--- src/rtl/datapath_router.sv ---
// Registered mode-select steering between the program/variable RAM read ports and decode/execute.
// Instruction and peek words are latched; load words are queued in a small FIFO for execute.
module datapath_router #(
    parameter int WORD_SIZE        = 16,
    parameter int MODE_SELECT_SIZE = 3,
    parameter int LOAD_DEPTH       = 4,
    parameter int CNT_W            = $clog2(LOAD_DEPTH + 1)
) (
    input  logic                        clk,
    input  logic                        rst_n,
    input  logic [WORD_SIZE-1:0]        p_ram_data,
    input  logic [WORD_SIZE-1:0]        v_ram_data,
    input  logic [MODE_SELECT_SIZE-1:0] mode,
    input  logic                        mode_valid,
    output logic                        mode_ready,
    output logic [WORD_SIZE-1:0]        instruction,
    output logic                        instr_valid,
    output logic [WORD_SIZE-1:0]        peek,
    output logic                        peek_valid,
    output logic [WORD_SIZE-1:0]        load,
    output logic                        load_valid,
    input  logic                        load_ready,
    output logic [CNT_W-1:0]            load_count,
    output logic                        load_flag
);

    localparam int PTR_W = $clog2(LOAD_DEPTH);

    localparam logic [MODE_SELECT_SIZE-1:0] MODE_PEEK   = MODE_SELECT_SIZE'(1);
    localparam logic [MODE_SELECT_SIZE-1:0] MODE_PUSH_P = MODE_SELECT_SIZE'(2);
    localparam logic [MODE_SELECT_SIZE-1:0] MODE_PUSH_V = MODE_SELECT_SIZE'(3);
    localparam logic [MODE_SELECT_SIZE-1:0] MODE_FSET   = MODE_SELECT_SIZE'(4);
    localparam logic [MODE_SELECT_SIZE-1:0] MODE_FCLR   = MODE_SELECT_SIZE'(5);
    localparam logic [MODE_SELECT_SIZE-1:0] MODE_FLUSH  = MODE_SELECT_SIZE'(6);

    logic [WORD_SIZE-1:0] instr_reg, instr_next;
    logic [WORD_SIZE-1:0] peek_reg, peek_next;
    logic                 instr_valid_reg, instr_valid_next;
    logic                 peek_valid_reg, peek_valid_next;
    logic                 load_flag_reg, load_flag_next;
    logic [CNT_W-1:0]     count_reg, count_next;
    logic [PTR_W-1:0]     rd_ptr_reg, rd_ptr_next;
    logic [PTR_W-1:0]     wr_ptr_reg, wr_ptr_next;

    logic [WORD_SIZE-1:0] fifo_mem [LOAD_DEPTH];
    logic [LOAD_DEPTH-1:0] wr_en;

    logic                 accept;
    logic                 push;
    logic                 pop;
    logic                 flush;
    logic [WORD_SIZE-1:0] push_data;

    // Handshake flags come from the registered count only, so neither ready nor
    // valid depends combinationally on the other side's request.
    assign mode_ready = (count_reg != CNT_W'(LOAD_DEPTH));
    assign load_valid = (count_reg != '0);
    assign accept     = mode_valid && mode_ready;
    assign pop        = load_valid && load_ready;

    // Command decode; modes 0, 7 and anything above 7 all fetch an instruction.
    always_comb begin
        instr_next       = instr_reg;
        peek_next        = peek_reg;
        load_flag_next   = load_flag_reg;
        instr_valid_next = 1'b0;
        peek_valid_next  = 1'b0;
        push             = 1'b0;
        push_data        = p_ram_data;
        flush            = 1'b0;
        if (accept) begin
            case (mode)
                MODE_PEEK: begin
                    peek_next       = p_ram_data;
                    peek_valid_next = 1'b1;
                end
                MODE_PUSH_P: push = 1'b1;
                MODE_PUSH_V: begin
                    push      = 1'b1;
                    push_data = v_ram_data;
                end
                MODE_FSET:  load_flag_next = 1'b1;
                MODE_FCLR:  load_flag_next = 1'b0;
                MODE_FLUSH: flush          = 1'b1;
                default: begin
                    instr_next       = p_ram_data;
                    instr_valid_next = 1'b1;
                end
            endcase
        end
    end

    // Occupancy and pointers; a flush overrides a same-cycle pop.
    always_comb begin
        count_next  = count_reg;
        rd_ptr_next = rd_ptr_reg;
        wr_ptr_next = wr_ptr_reg;
        if (flush) begin
            count_next  = '0;
            rd_ptr_next = '0;
            wr_ptr_next = '0;
        end else begin
            count_next = count_reg + CNT_W'(push) - CNT_W'(pop);
            if (push) wr_ptr_next = wr_ptr_reg + PTR_W'(1);
            if (pop)  rd_ptr_next = rd_ptr_reg + PTR_W'(1);
        end
    end

    always_ff @(posedge clk or negedge rst_n) begin
        if (!rst_n) begin
            instr_reg       <= '0;
            peek_reg        <= '0;
            instr_valid_reg <= 1'b0;
            peek_valid_reg  <= 1'b0;
            load_flag_reg   <= 1'b0;
            count_reg       <= '0;
            rd_ptr_reg      <= '0;
            wr_ptr_reg      <= '0;
        end else begin
            instr_reg       <= instr_next;
            peek_reg        <= peek_next;
            instr_valid_reg <= instr_valid_next;
            peek_valid_reg  <= peek_valid_next;
            load_flag_reg   <= load_flag_next;
            count_reg       <= count_next;
            rd_ptr_reg      <= rd_ptr_next;
            wr_ptr_reg      <= wr_ptr_next;
        end
    end

    genvar gi;
    generate
        for (gi = 0; gi < LOAD_DEPTH; gi++) begin : g_wr_en
            assign wr_en[gi] = push && (wr_ptr_reg == PTR_W'(gi));
        end
    endgenerate

    // Storage is not reset: entries are only observed after being written.
    always_ff @(posedge clk) begin
        for (int i = 0; i < LOAD_DEPTH; i++) begin
            if (wr_en[i]) fifo_mem[i] <= push_data;
        end
    end

    assign instruction = instr_reg;
    assign instr_valid = instr_valid_reg;
    assign peek        = peek_reg;
    assign peek_valid  = peek_valid_reg;
    assign load        = fifo_mem[rd_ptr_reg];
    assign load_count  = count_reg;
    assign load_flag   = load_flag_reg;

endmodule

--- config.mk ---
export PLATFORM = ihp-sg13g2
export DESIGN_NAME = datapath_router
export DESIGN_NICKNAME = d
export VERILOG_FILES = /design/src/rtl/datapath_router.sv
export SDC_FILE = /design/constraint.sdc
export NUM_CORES = 1
export LEC_CHECK = 0
export BUFFER_PORTS_ARGS = -buffer_cell sg13g2_buf_2
export CAP_MARGIN = 10
export CORE_ASPECT_RATIO = 1.4
export CORE_MARGIN = 24
export CORE_UTILIZATION = 45
export DETAILED_ROUTE_END_ITERATION = 12
export PLACE_DENSITY = 0.74
export SLEW_MARGIN = 20
export SYNTH_ARGS = -nofsm -noshare
export SYNTH_HDL_FRONTEND = slang
export SYNTH_SLANG_ARGS = --single-unit
--- constraint.sdc ---
create_clock -name clk -period 1.8 [get_ports clk]
set_clock_uncertainty 0.05 [all_clocks]
set_input_delay 0 -clock clk [delete_from_list [all_inputs] [get_ports clk]]
set_output_delay 0 -clock clk [all_outputs]
set_load 0.03 [all_outputs]
Word-level counts from Yosys, hierarchy flattened --
Memories as Yosys holds them, arrays and structs flattened. Index checks and enable logic that the tools add are counted.
Storage, ports and cells: flip-flop bits (word level) 42, RAM bits 64, input bits 39, output and inout bits 56, logic and storage cells 76, memories 1
Cells by class: add/subtract/negate cells 4, equal/unequal tests 10, muxes and demuxes 33, bitwise logic cells 1, reductions and logical operators 19
Memory list:
- fifo_mem | depth 4, width 16, rd ports 1, clocked after Yosys merged registers in 0, write ports 1, line 45 | logic [WORD_SIZE-1:0] fifo_mem [LOAD_DEPTH];
Operators by type and width (count):
- 16-bit 2-to-1 mux | 5
- 16-bit OR reduction | 3
- 1-bit 2-to-1 mux | 19
- 2-bit 2-to-1 mux | 7
- 3-bit equality test, second input constant | 3
- 3-bit by 2-bit equality test with 1-bit output, second input constant | 2
- 1-bit logical AND | 6
- 2-bit AND reduction | 3
- 2-bit nonzero test | 3
- 6-bit OR reduction | 1
- 2-bit by 1-bit adder with 2-bit output, second input constant | 2
- 2-bit equality test, second input constant | 2
- 3-bit by 1-bit adder with 3-bit output | 1
- 3-bit by 1-bit equality test with 1-bit output, second input constant | 1
- 3-bit 2-to-1 mux | 1
- 3-bit inequality test, second input constant | 1
- 3-bit nonzero test | 1
- 3-bit by 1-bit subtractor with 3-bit output | 1
- 2-bit by 1-bit equality test with 1-bit output, second input constant | 1
- 2-bit logical NOT | 1
- 1-bit one-hot mux with 2 select lines | 1
- 2-bit OR reduction | 1
- 1-bit NOT | 1

Logic depth before layout (Yosys ltp) --
Gate-level depths: netlist of run 1.
depth in word-level cells 11, mapped depth 8, depth with buffers taken out 5

Least setup slack after synthesis of run 1 --
Ideal clock, no wire load.
kind flip-flop to flip-flop, start register count_reg[1] (netlist: load_count[1]), end register peek_reg[10] (netlist: peek[10]), library setup time 0.122 ns, arrival 1.262 ns, required time 1.628 ns, path slack 0.365 ns, stages on the path, launching flop included 7, buffers on the path 2, period minus slack after synthesis 1.435 ns, cells stage by stage dfrbpq_1 > nor2_2 > a21o_1 > buf_4 > nor4_2 > buf_8 > mux2_1
Between the ends: word-level cells in the longest chain between the ends 3
RTL lines:
- start, declared | line 41 | logic [CNT_W-1:0] count_reg, count_next;
- start signal, assigned | line 125 | count_reg <= count_next;
- 3-bit inequality test | line 56 | assign mode_ready = (count_reg != CNT_W'(LOAD_DEPTH));
- 1-bit logical AND | line 58 | assign accept = mode_valid && mode_ready;
- 2-bit AND reduction (no line)
- end signal, assigned | line 121 | peek_reg <= peek_next;
- end, declared | line 37 | logic [WORD_SIZE-1:0] peek_reg, peek_next;
Every way passes these cells. A chain may end at the register's enable or synchronous reset.

Worst setup path in the final report of run 1 --
start register count_reg[1] (netlist: load_count[1]), end memory fifo_mem[0][10]
Between the ends: word-level cells in the longest chain between the ends 10, elaborated cells on any way between the ends 28, those cells by class eq/ne (1); mux (19); reduce/logical (8)
RTL lines:
- 3-bit inequality test (*) | line 56
- 1-bit logical AND (*) | line 58
- 1-bit 2-to-1 mux | line 71 | if (accept) begin
- 1-bit logical AND | line 134 | assign wr_en[gi] = push && (wr_ptr_reg == PTR_W'(gi));
- 1-bit 2-to-1 mux | line 141 | if (wr_en[i]) fifo_mem[i] <= push_data;
- 1-bit 2-to-1 mux (not written as such) | line 141
- 16-bit OR reduction (no line)
- 2-bit 2-to-1 mux (no line) / 1-bit 2-to-1 mux (equally long branches) (3 in a row)
- end, declared | line 45
Every way passes the cells marked *; elsewhere a longest branch is shown, timed or not.

==> run metrics, run 1 <==
outcome=complete, but fails checks; Synth Instances=between 200 and 300; initial antenna violation count=0; GR Util All Layers=around 6.7%; placed cells=470; most frequent CP cell=mux2_1; part of the Yosys area used for sequential elements=between 60% and 70%; drt initial violations=approximately 110; Synth Flop Type=dfrbpq_1; multi-input logic area=3140 µm²; LEAKAGE=541 nW; width of the die=165 µm; Setup CP Type=reg -> reg; max-fanout violation count=1; detail-routed via count per cell=between 5 and 6; Top Ports=95; CP Launch Type=flop; Int Pwr=between 6 and 7 mW; unrepaired setup endpoints after global routing=no; Syn-to-layout area delta=32.4%; slew at the pin closest to its max-slew limit=about 0.36 ns; clock root cell=buf_8; Critical Path Sink Type=flop; drt wl/cell=between 30 and 40 µm; die height=between 200 and 250 µm; initial core utilization=between 40 and 50%; Hold Crit Depth=3; cell chain of the critical path=nor2_2, a21o_1, or4_1, buf_1, mux2_1, mux2_1; Peak VDD IR=roughly 0.036 V; setup ws final=~0.27 ns; P_sw=about 2.1 mW; switch share=23.0%; setup TNS=0 ns; worst endpoint required time=about 1.9 ns; final WL=16800 µm; path depth of the worst reg2reg path=6; Longest Clk Path Bufs=2; htree depth=4; Critical Path AT=1.65 ns; Routed Metal2 length=roughly 9200 µm; core box area=18400 µm²; number of remaining DRC errors=0; Max-Slew Margin vs Limit=85.6%; fin util=approximately three fifths; Metal3 Wirelength=around 7500 µm; register area=5190 µm²; Final period util=a little under nine tenths; sequential power share=about 52%; Port Buffers=94; Non-Filler Instances=~530; Max Freq=approximately 650 MHz; Min Clock Period, post-route=~1.5 ns; Gate power share=between 20% and 30%; top routing layer used=Metal4; GRT overflow=0; first-pass GRT wire length=between 20000 and 30000 µm; row cnt=42; NumNets Final=between 500 and 600; total CTS buffers=17; FILL cells=about 850; worst min path class=in -> reg; Die ar.=34800 µm²; vias in the first global route=between 3k and 4k; vias after detailed routing=2992; crit-path leading delay family=multiplexers; hpwl dp=around 13000 µm; CP Buf/Inv Count=1; gpl congestion=~0.56; Avg Inst Size Synth=around 29 µm²; Yosys cell types=29; YS warnings=1; Final Max Tran Viols=0; failing checks=max-fanout violations; clock slew at reported path FFs=~0.03 ns; Routed Antenna Nets=0; CTS tree=built; pin count of the biggest net entering global routing=17; slowest cell on the critical path=mux2_1; Yosys reg bits=between 100 and 150; final setup vio count=0; crit-path max FO=8; mapped cell area=roughly 8600 µm²; Initial DRT Pass Iterations=4; Max Cap Viol=0; worst slack at placement=just under 0.3 ns; Clock power frac=between 20 and 25%; # Taps=0; Final Power=~9.0 mW; critical path depth=6; Worst path max stage delay=between 0.2 and 0.3 ns; DR WL Metal4=approximately 140 µm; max reg flops=between 60 and 70; share of layout cells above drive strength 1=approximately a quarter; setup bufs post-CTS=0; power per cell area=797 nW/µm²; CTS Sinks=106; antenna diode count=0; Fin. Hold Viols=0; worst-skew pair later-pin latency=around 0.31 ns
[repair_timing]
action | CTS | global route
endpoints found under the setup margin | 0 | 0
gates resized for setup | 0 | 0
hold buffers | 34 | 6
endpoints found under the hold margin | 66 | 22
[power by group through the flow]
stage / clock, mW / sequential (mW) / combinational (mW)
floorplan: 0 / 4.77 / 1.48
global placement: 0 / 4.72 / 2.25
detailed placement: 0 / 4.76 / 2.28
CTS: 2.05 / 4.73 / 2.35
global route: 2.15 / 4.79 / 2.48
finish: 2.01 / 4.72 / 2.31
[tightest hold or removal path: stages]
cell and delay, ns:
dlygate4sd3_1 0.34, buf_2 0.08, mux2_1 0.08
[cells in the final DEF (no fill, tap or decap), types with 7 or more instances in the layout]
master         synthesis  layout
mux4_1                16      16
dlygate4sd3_1          0      40
buf_16                 0      16
tiehi                  1      64
buf_2                  8      95
mux2_2                 7       7
dfrbpq_1             106     106
inv_1                  4      10
buf_1                  2      29
mux2_1               107     107
[final cells by class]
cell class / count / share of cell area, %
flip-flops and latches: 106 / 45.8
multi-input cells: 171 / 27.7
repair buffers: 165 / 15.3
clock buffers: 17 / 6.61
tie cells: 64 / 4.10
clock inverters: 6 / 0.288
inverters: 4 / 0.192
[path summary, 6_finish.rpt]
path | startpoint | endpoint | slack (ns)
worst max register to register | load_count[1] | fifo_mem[0][10] | 0.27
min in group asynchronous | rst_n | load_flag | 0.27
worst max-delay path | load_count[1] | fifo_mem[0][10] | 0.27
max in group asynchronous | rst_n | instruction[10] | 0.91
worst min-delay path | p_ram_data[14] | peek[14] | 0.21
worst min register to register | instruction[8] | instruction[8] | 0.27
[synth_stat cells, types with 2 or more instances]
library cell / number / area, µm²
mux2_1: 107 / 1940
mux4_1: 16 / 610
buf_8: 3 / 70.8
nand2_1: 4 / 29.0
buf_4: 3 / 43.5
a21oi_1: 4 / 36.3
buf_2: 8 / 72.6
nand3b_1: 2 / 25.4
nor2_2: 2 / 21.8
buf_1: 2 / 14.5
nor2_1: 4 / 29.0
dfrbpq_1: 106 / 5190
nand3_1: 4 / 36.3
nor4_2: 2 / 43.5
nand2b_1: 3 / 27.2
a21oi_2: 2 / 29.0
nor2b_1: 2 / 18.1
xnor2_1: 2 / 29.0
xor2_1: 2 / 29.0
inv_1: 4 / 21.8
or2_1: 2 / 18.1
mux2_2: 7 / 140
[cells by family (layout without fill, tap and decap cells)]
family	Yosys count	count (layout)	share of synthesized area [%]
flip-flops	106	106	60.6
multiplexers	130	130	31.4
XOR/XNOR	4	4	0.678
other	1	64	0.0848
AND/OR/NAND/NOR	30	30	3.64
buffers and inverters	20	192	2.61
AO/OA/AOI/OAI	7	7	0.911
[stage by stage]
stage | area, µm² | hold WS [ns]
CTS | 11200 | 0.00106
detailed placement | 9900 | 0.161
floorplan | 9020 | 0.0470
finish | 11300 | 0.213
global route | 11300 | 0.152
global placement | 9900 | 0.160
[metal layers]
| metal | track usage [%] | up-vias |
|---|---|---|
| Metal1 | - | 1599 |
| Metal2 | 16.6 | 1379 |
| Metal3 | 10.7 | 14 |
| Metal4 | 0 | 0 |
| Metal5 | 0 | - |
(Power assumes the default switching activity.)
==> inputs of run 2 (changes only) <==
==> constraint.sdc (replaced) <==
create_clock -name clk -period 1.8 [get_ports clk]
set_clock_uncertainty 0.05 [all_clocks]
set_input_delay 0.27 -clock clk [delete_from_list [all_inputs] [get_ports clk]]
set_output_delay 0.27 -clock clk [all_outputs]
set_load 0.03 [all_outputs]
==> run 2 against run 1 <==
Effect of this change: the run still ends with max-fanout violations unresolved; sequential share of layout area increased by 2.9 points; wire length decreased by 5.0%; register-to-register slack improved by 0.04 ns; critical path type is now reg -> out; critical endpoint is now load[10]; highest routed layer unchanged.
==> run metrics, run 2 (synthesis gave the netlist of run 1 again) <==
Min Clock Period, post-route=1.52 ns (-0.00954 ns); CP Buf/Inv Count=2 (+1); setup TNS=0 ns (unchanged); path depth of the worst reg2reg path=6 (unchanged); outcome=complete, but fails checks; design area=10700 µm² (-5.9%); GR Util All Layers=6.38% (-0.30 points); NumNets Final=523 (-7.9%); LEAKAGE=568 nW (+5.0%); # Taps=0 (unchanged); cell chain of the critical path=buf_1, mux4_1, buf_2; total CTS buffers=17 (unchanged); initial core utilization=46.4% (unchanged); pin count of the biggest net entering global routing=17 (unchanged); failing checks=max-fanout violations; Metal3 Wirelength=7440 µm (-0.43%); setup bufs post-CTS=0 (unchanged); Max Cap Viol=0 (unchanged); Critical Path AT=1.20 ns (-0.45 ns); max-fanout violation count=1 (unchanged); Max-Slew Margin vs Limit=85.6% (about the same); initial antenna violation count=0 (unchanged); crit path launch=rd_ptr_reg[1]; Syn-to-layout area delta=24.6%; Final Max Tran Viols=0 (unchanged); antenna diode count=0 (unchanged); Die ar.=34800 µm² (unchanged); GRT overflow=0 (unchanged); Initial DRT Pass Iterations=4 (unchanged); clock slew at reported path FFs=0.03 ns (about the same); Fin. Hold Viols=0 (unchanged); CP Launch Type=flop; # resized after CTS=0 (unchanged); commonest non-fill, non-tap cell in the layout=mux2_1; clock root cell=buf_8; vias in the first global route=3194 (-4.7%); core box area=18400 µm² (unchanged); Top Ports=95 (unchanged); Critical Path Sink Type=primary output; Setup CP Type=reg -> out; Post-CTS Hold Buffers=0 (-100%); share of layout cells above drive strength 1=26.8% (+3.0 points); Final period util=84.6% (-0.53 points); CTS Sinks=106 (unchanged); Final Power=8.94 mW (-1.1%); drt wl/cell=32.7 µm (+3.8%); Routed Metal2 length=8320 µm (-9.5%); Max Freq=657 MHz (+0.63%); final WL=16000 µm (-5.0%); worst-skew pair later-pin latency=0.30 ns (about the same); power per cell area=838 nW/µm² (+5.1%); drt initial violations=107 (+1.9%); slew at the pin closest to its max-slew limit=0.360 ns (-0.00101 ns); placed inst area=9880 µm² (-0.20%); crit-path max FO=8 (unchanged); slowest cell on the critical path=dfrbpq_1; width of the die=165 µm (unchanged); critical path depth=3 (-3); Longest Clk Path Bufs=2 (unchanged); Port Buffers=94 (unchanged); most frequent cells in the layout=mux2_1 (107), dfrbpq_1 (106), buf_2 (99); htree depth=4 (unchanged); unrepaired setup endpoints after global routing=no; first-pass GRT wire length=23800 µm (-5.4%); vias after detailed routing=2838 (-5.1%); FF-to-FF End=fifo_mem[0][9]; crit-path leading delay family=buffers and inverters; Routed Antenna Nets=0 (unchanged); die height=211 µm (unchanged); hpwl dp=12800 µm (about the same); DR WL Metal4=205 µm (+49%); worst endpoint required time=1.48 ns (-0.44 ns); CP Capture Point=load[10]; CTS tree=built; FILL cells=910 (+6.7%); gpl congestion=0.571 (+2.0%); detail-routed via count per cell=5.82 (+3.6%); number of remaining DRC errors=0 (unchanged); row cnt=42 (unchanged); Reg2Reg Setup Slack=0.31 ns (+0.04 ns); Peak VDD IR=0.00843 V (-76%); r2r startpoint=load_count[1]; final setup vio count=0 (unchanged); worst min path class=in -> reg; Worst path max stage delay=0.34 ns (+0.07 ns); max reg flops=64 (unchanged)
==> run 2: changes by cell type in the layout (fill, tap and decap cells not counted), sizes merged <==
cell         change
dlygate4sd3     -40
buf              -5
==> run 2: worst min-delay path by stage <==
stage               cells after the start        endpoint      startpoint  slack [ns]
finish                                  2  instruction[2]   p_ram_data[2]        0.13
global route                            2  instruction[2]   p_ram_data[2]        0.10
CTS                                     2  instruction[2]   p_ram_data[2]        0.11
detailed placement                      1        peek[11]        peek[11]        0.26
global placement                        1  instruction[7]  instruction[7]        0.26
floorplan                               1  fifo_mem[0][0]  fifo_mem[0][0]        0.25
==> run 2: worst reg2reg max path: stages (launching register included) <==
cell and delay (ns):
dfrbpq_1 0.23, nor2_2 0.12, a21o_1 0.20, or4_1 0.12
buf_1 0.24, mux2_1 0.28, mux2_1 0.14
==> run 2: layer usage <==
layer   part of all wire (%)  track usage (%)
Metal5                     0                0
Metal4                   1.3                0
Metal2                    52             15.4
Metal3                    47             10.6
==> run 2: final cells by class <==
cell class                 instances  area, µm²  area share (%)
multi-input combinational        171       3140            29.4
timing repair buffer             120       1070            10.0
sequential                       106       5190            48.7
clock buffer                      17        749            7.02
inverter                           4       21.8           0.204
tie                               64        464            4.35
clock inverter                     6       32.7           0.306
==> run 2: stage by stage <==
stage | cells | hold slack (ns) | worst slack [ns] | utilization [%]
after floorplan | 361 | 0.249 | 0.365 | -
after global placement | 465 | 0.258 | 0.345 | 53.6
after detailed placement | 465 | 0.260 | 0.301 | 53.6
after CTS | 488 | 0.111 | 0.233 | 57.8
after global routing | 488 | 0.102 | 0.182 | 57.8
final | 488 | 0.129 | 0.278 | 57.8
==> run 2: power breakdown <==
group	internal (mW)	switching (mW)
registers	4.37	0.333
clock network	1.34	0.653
logic	1.18	1.06
total	6.89	2.05
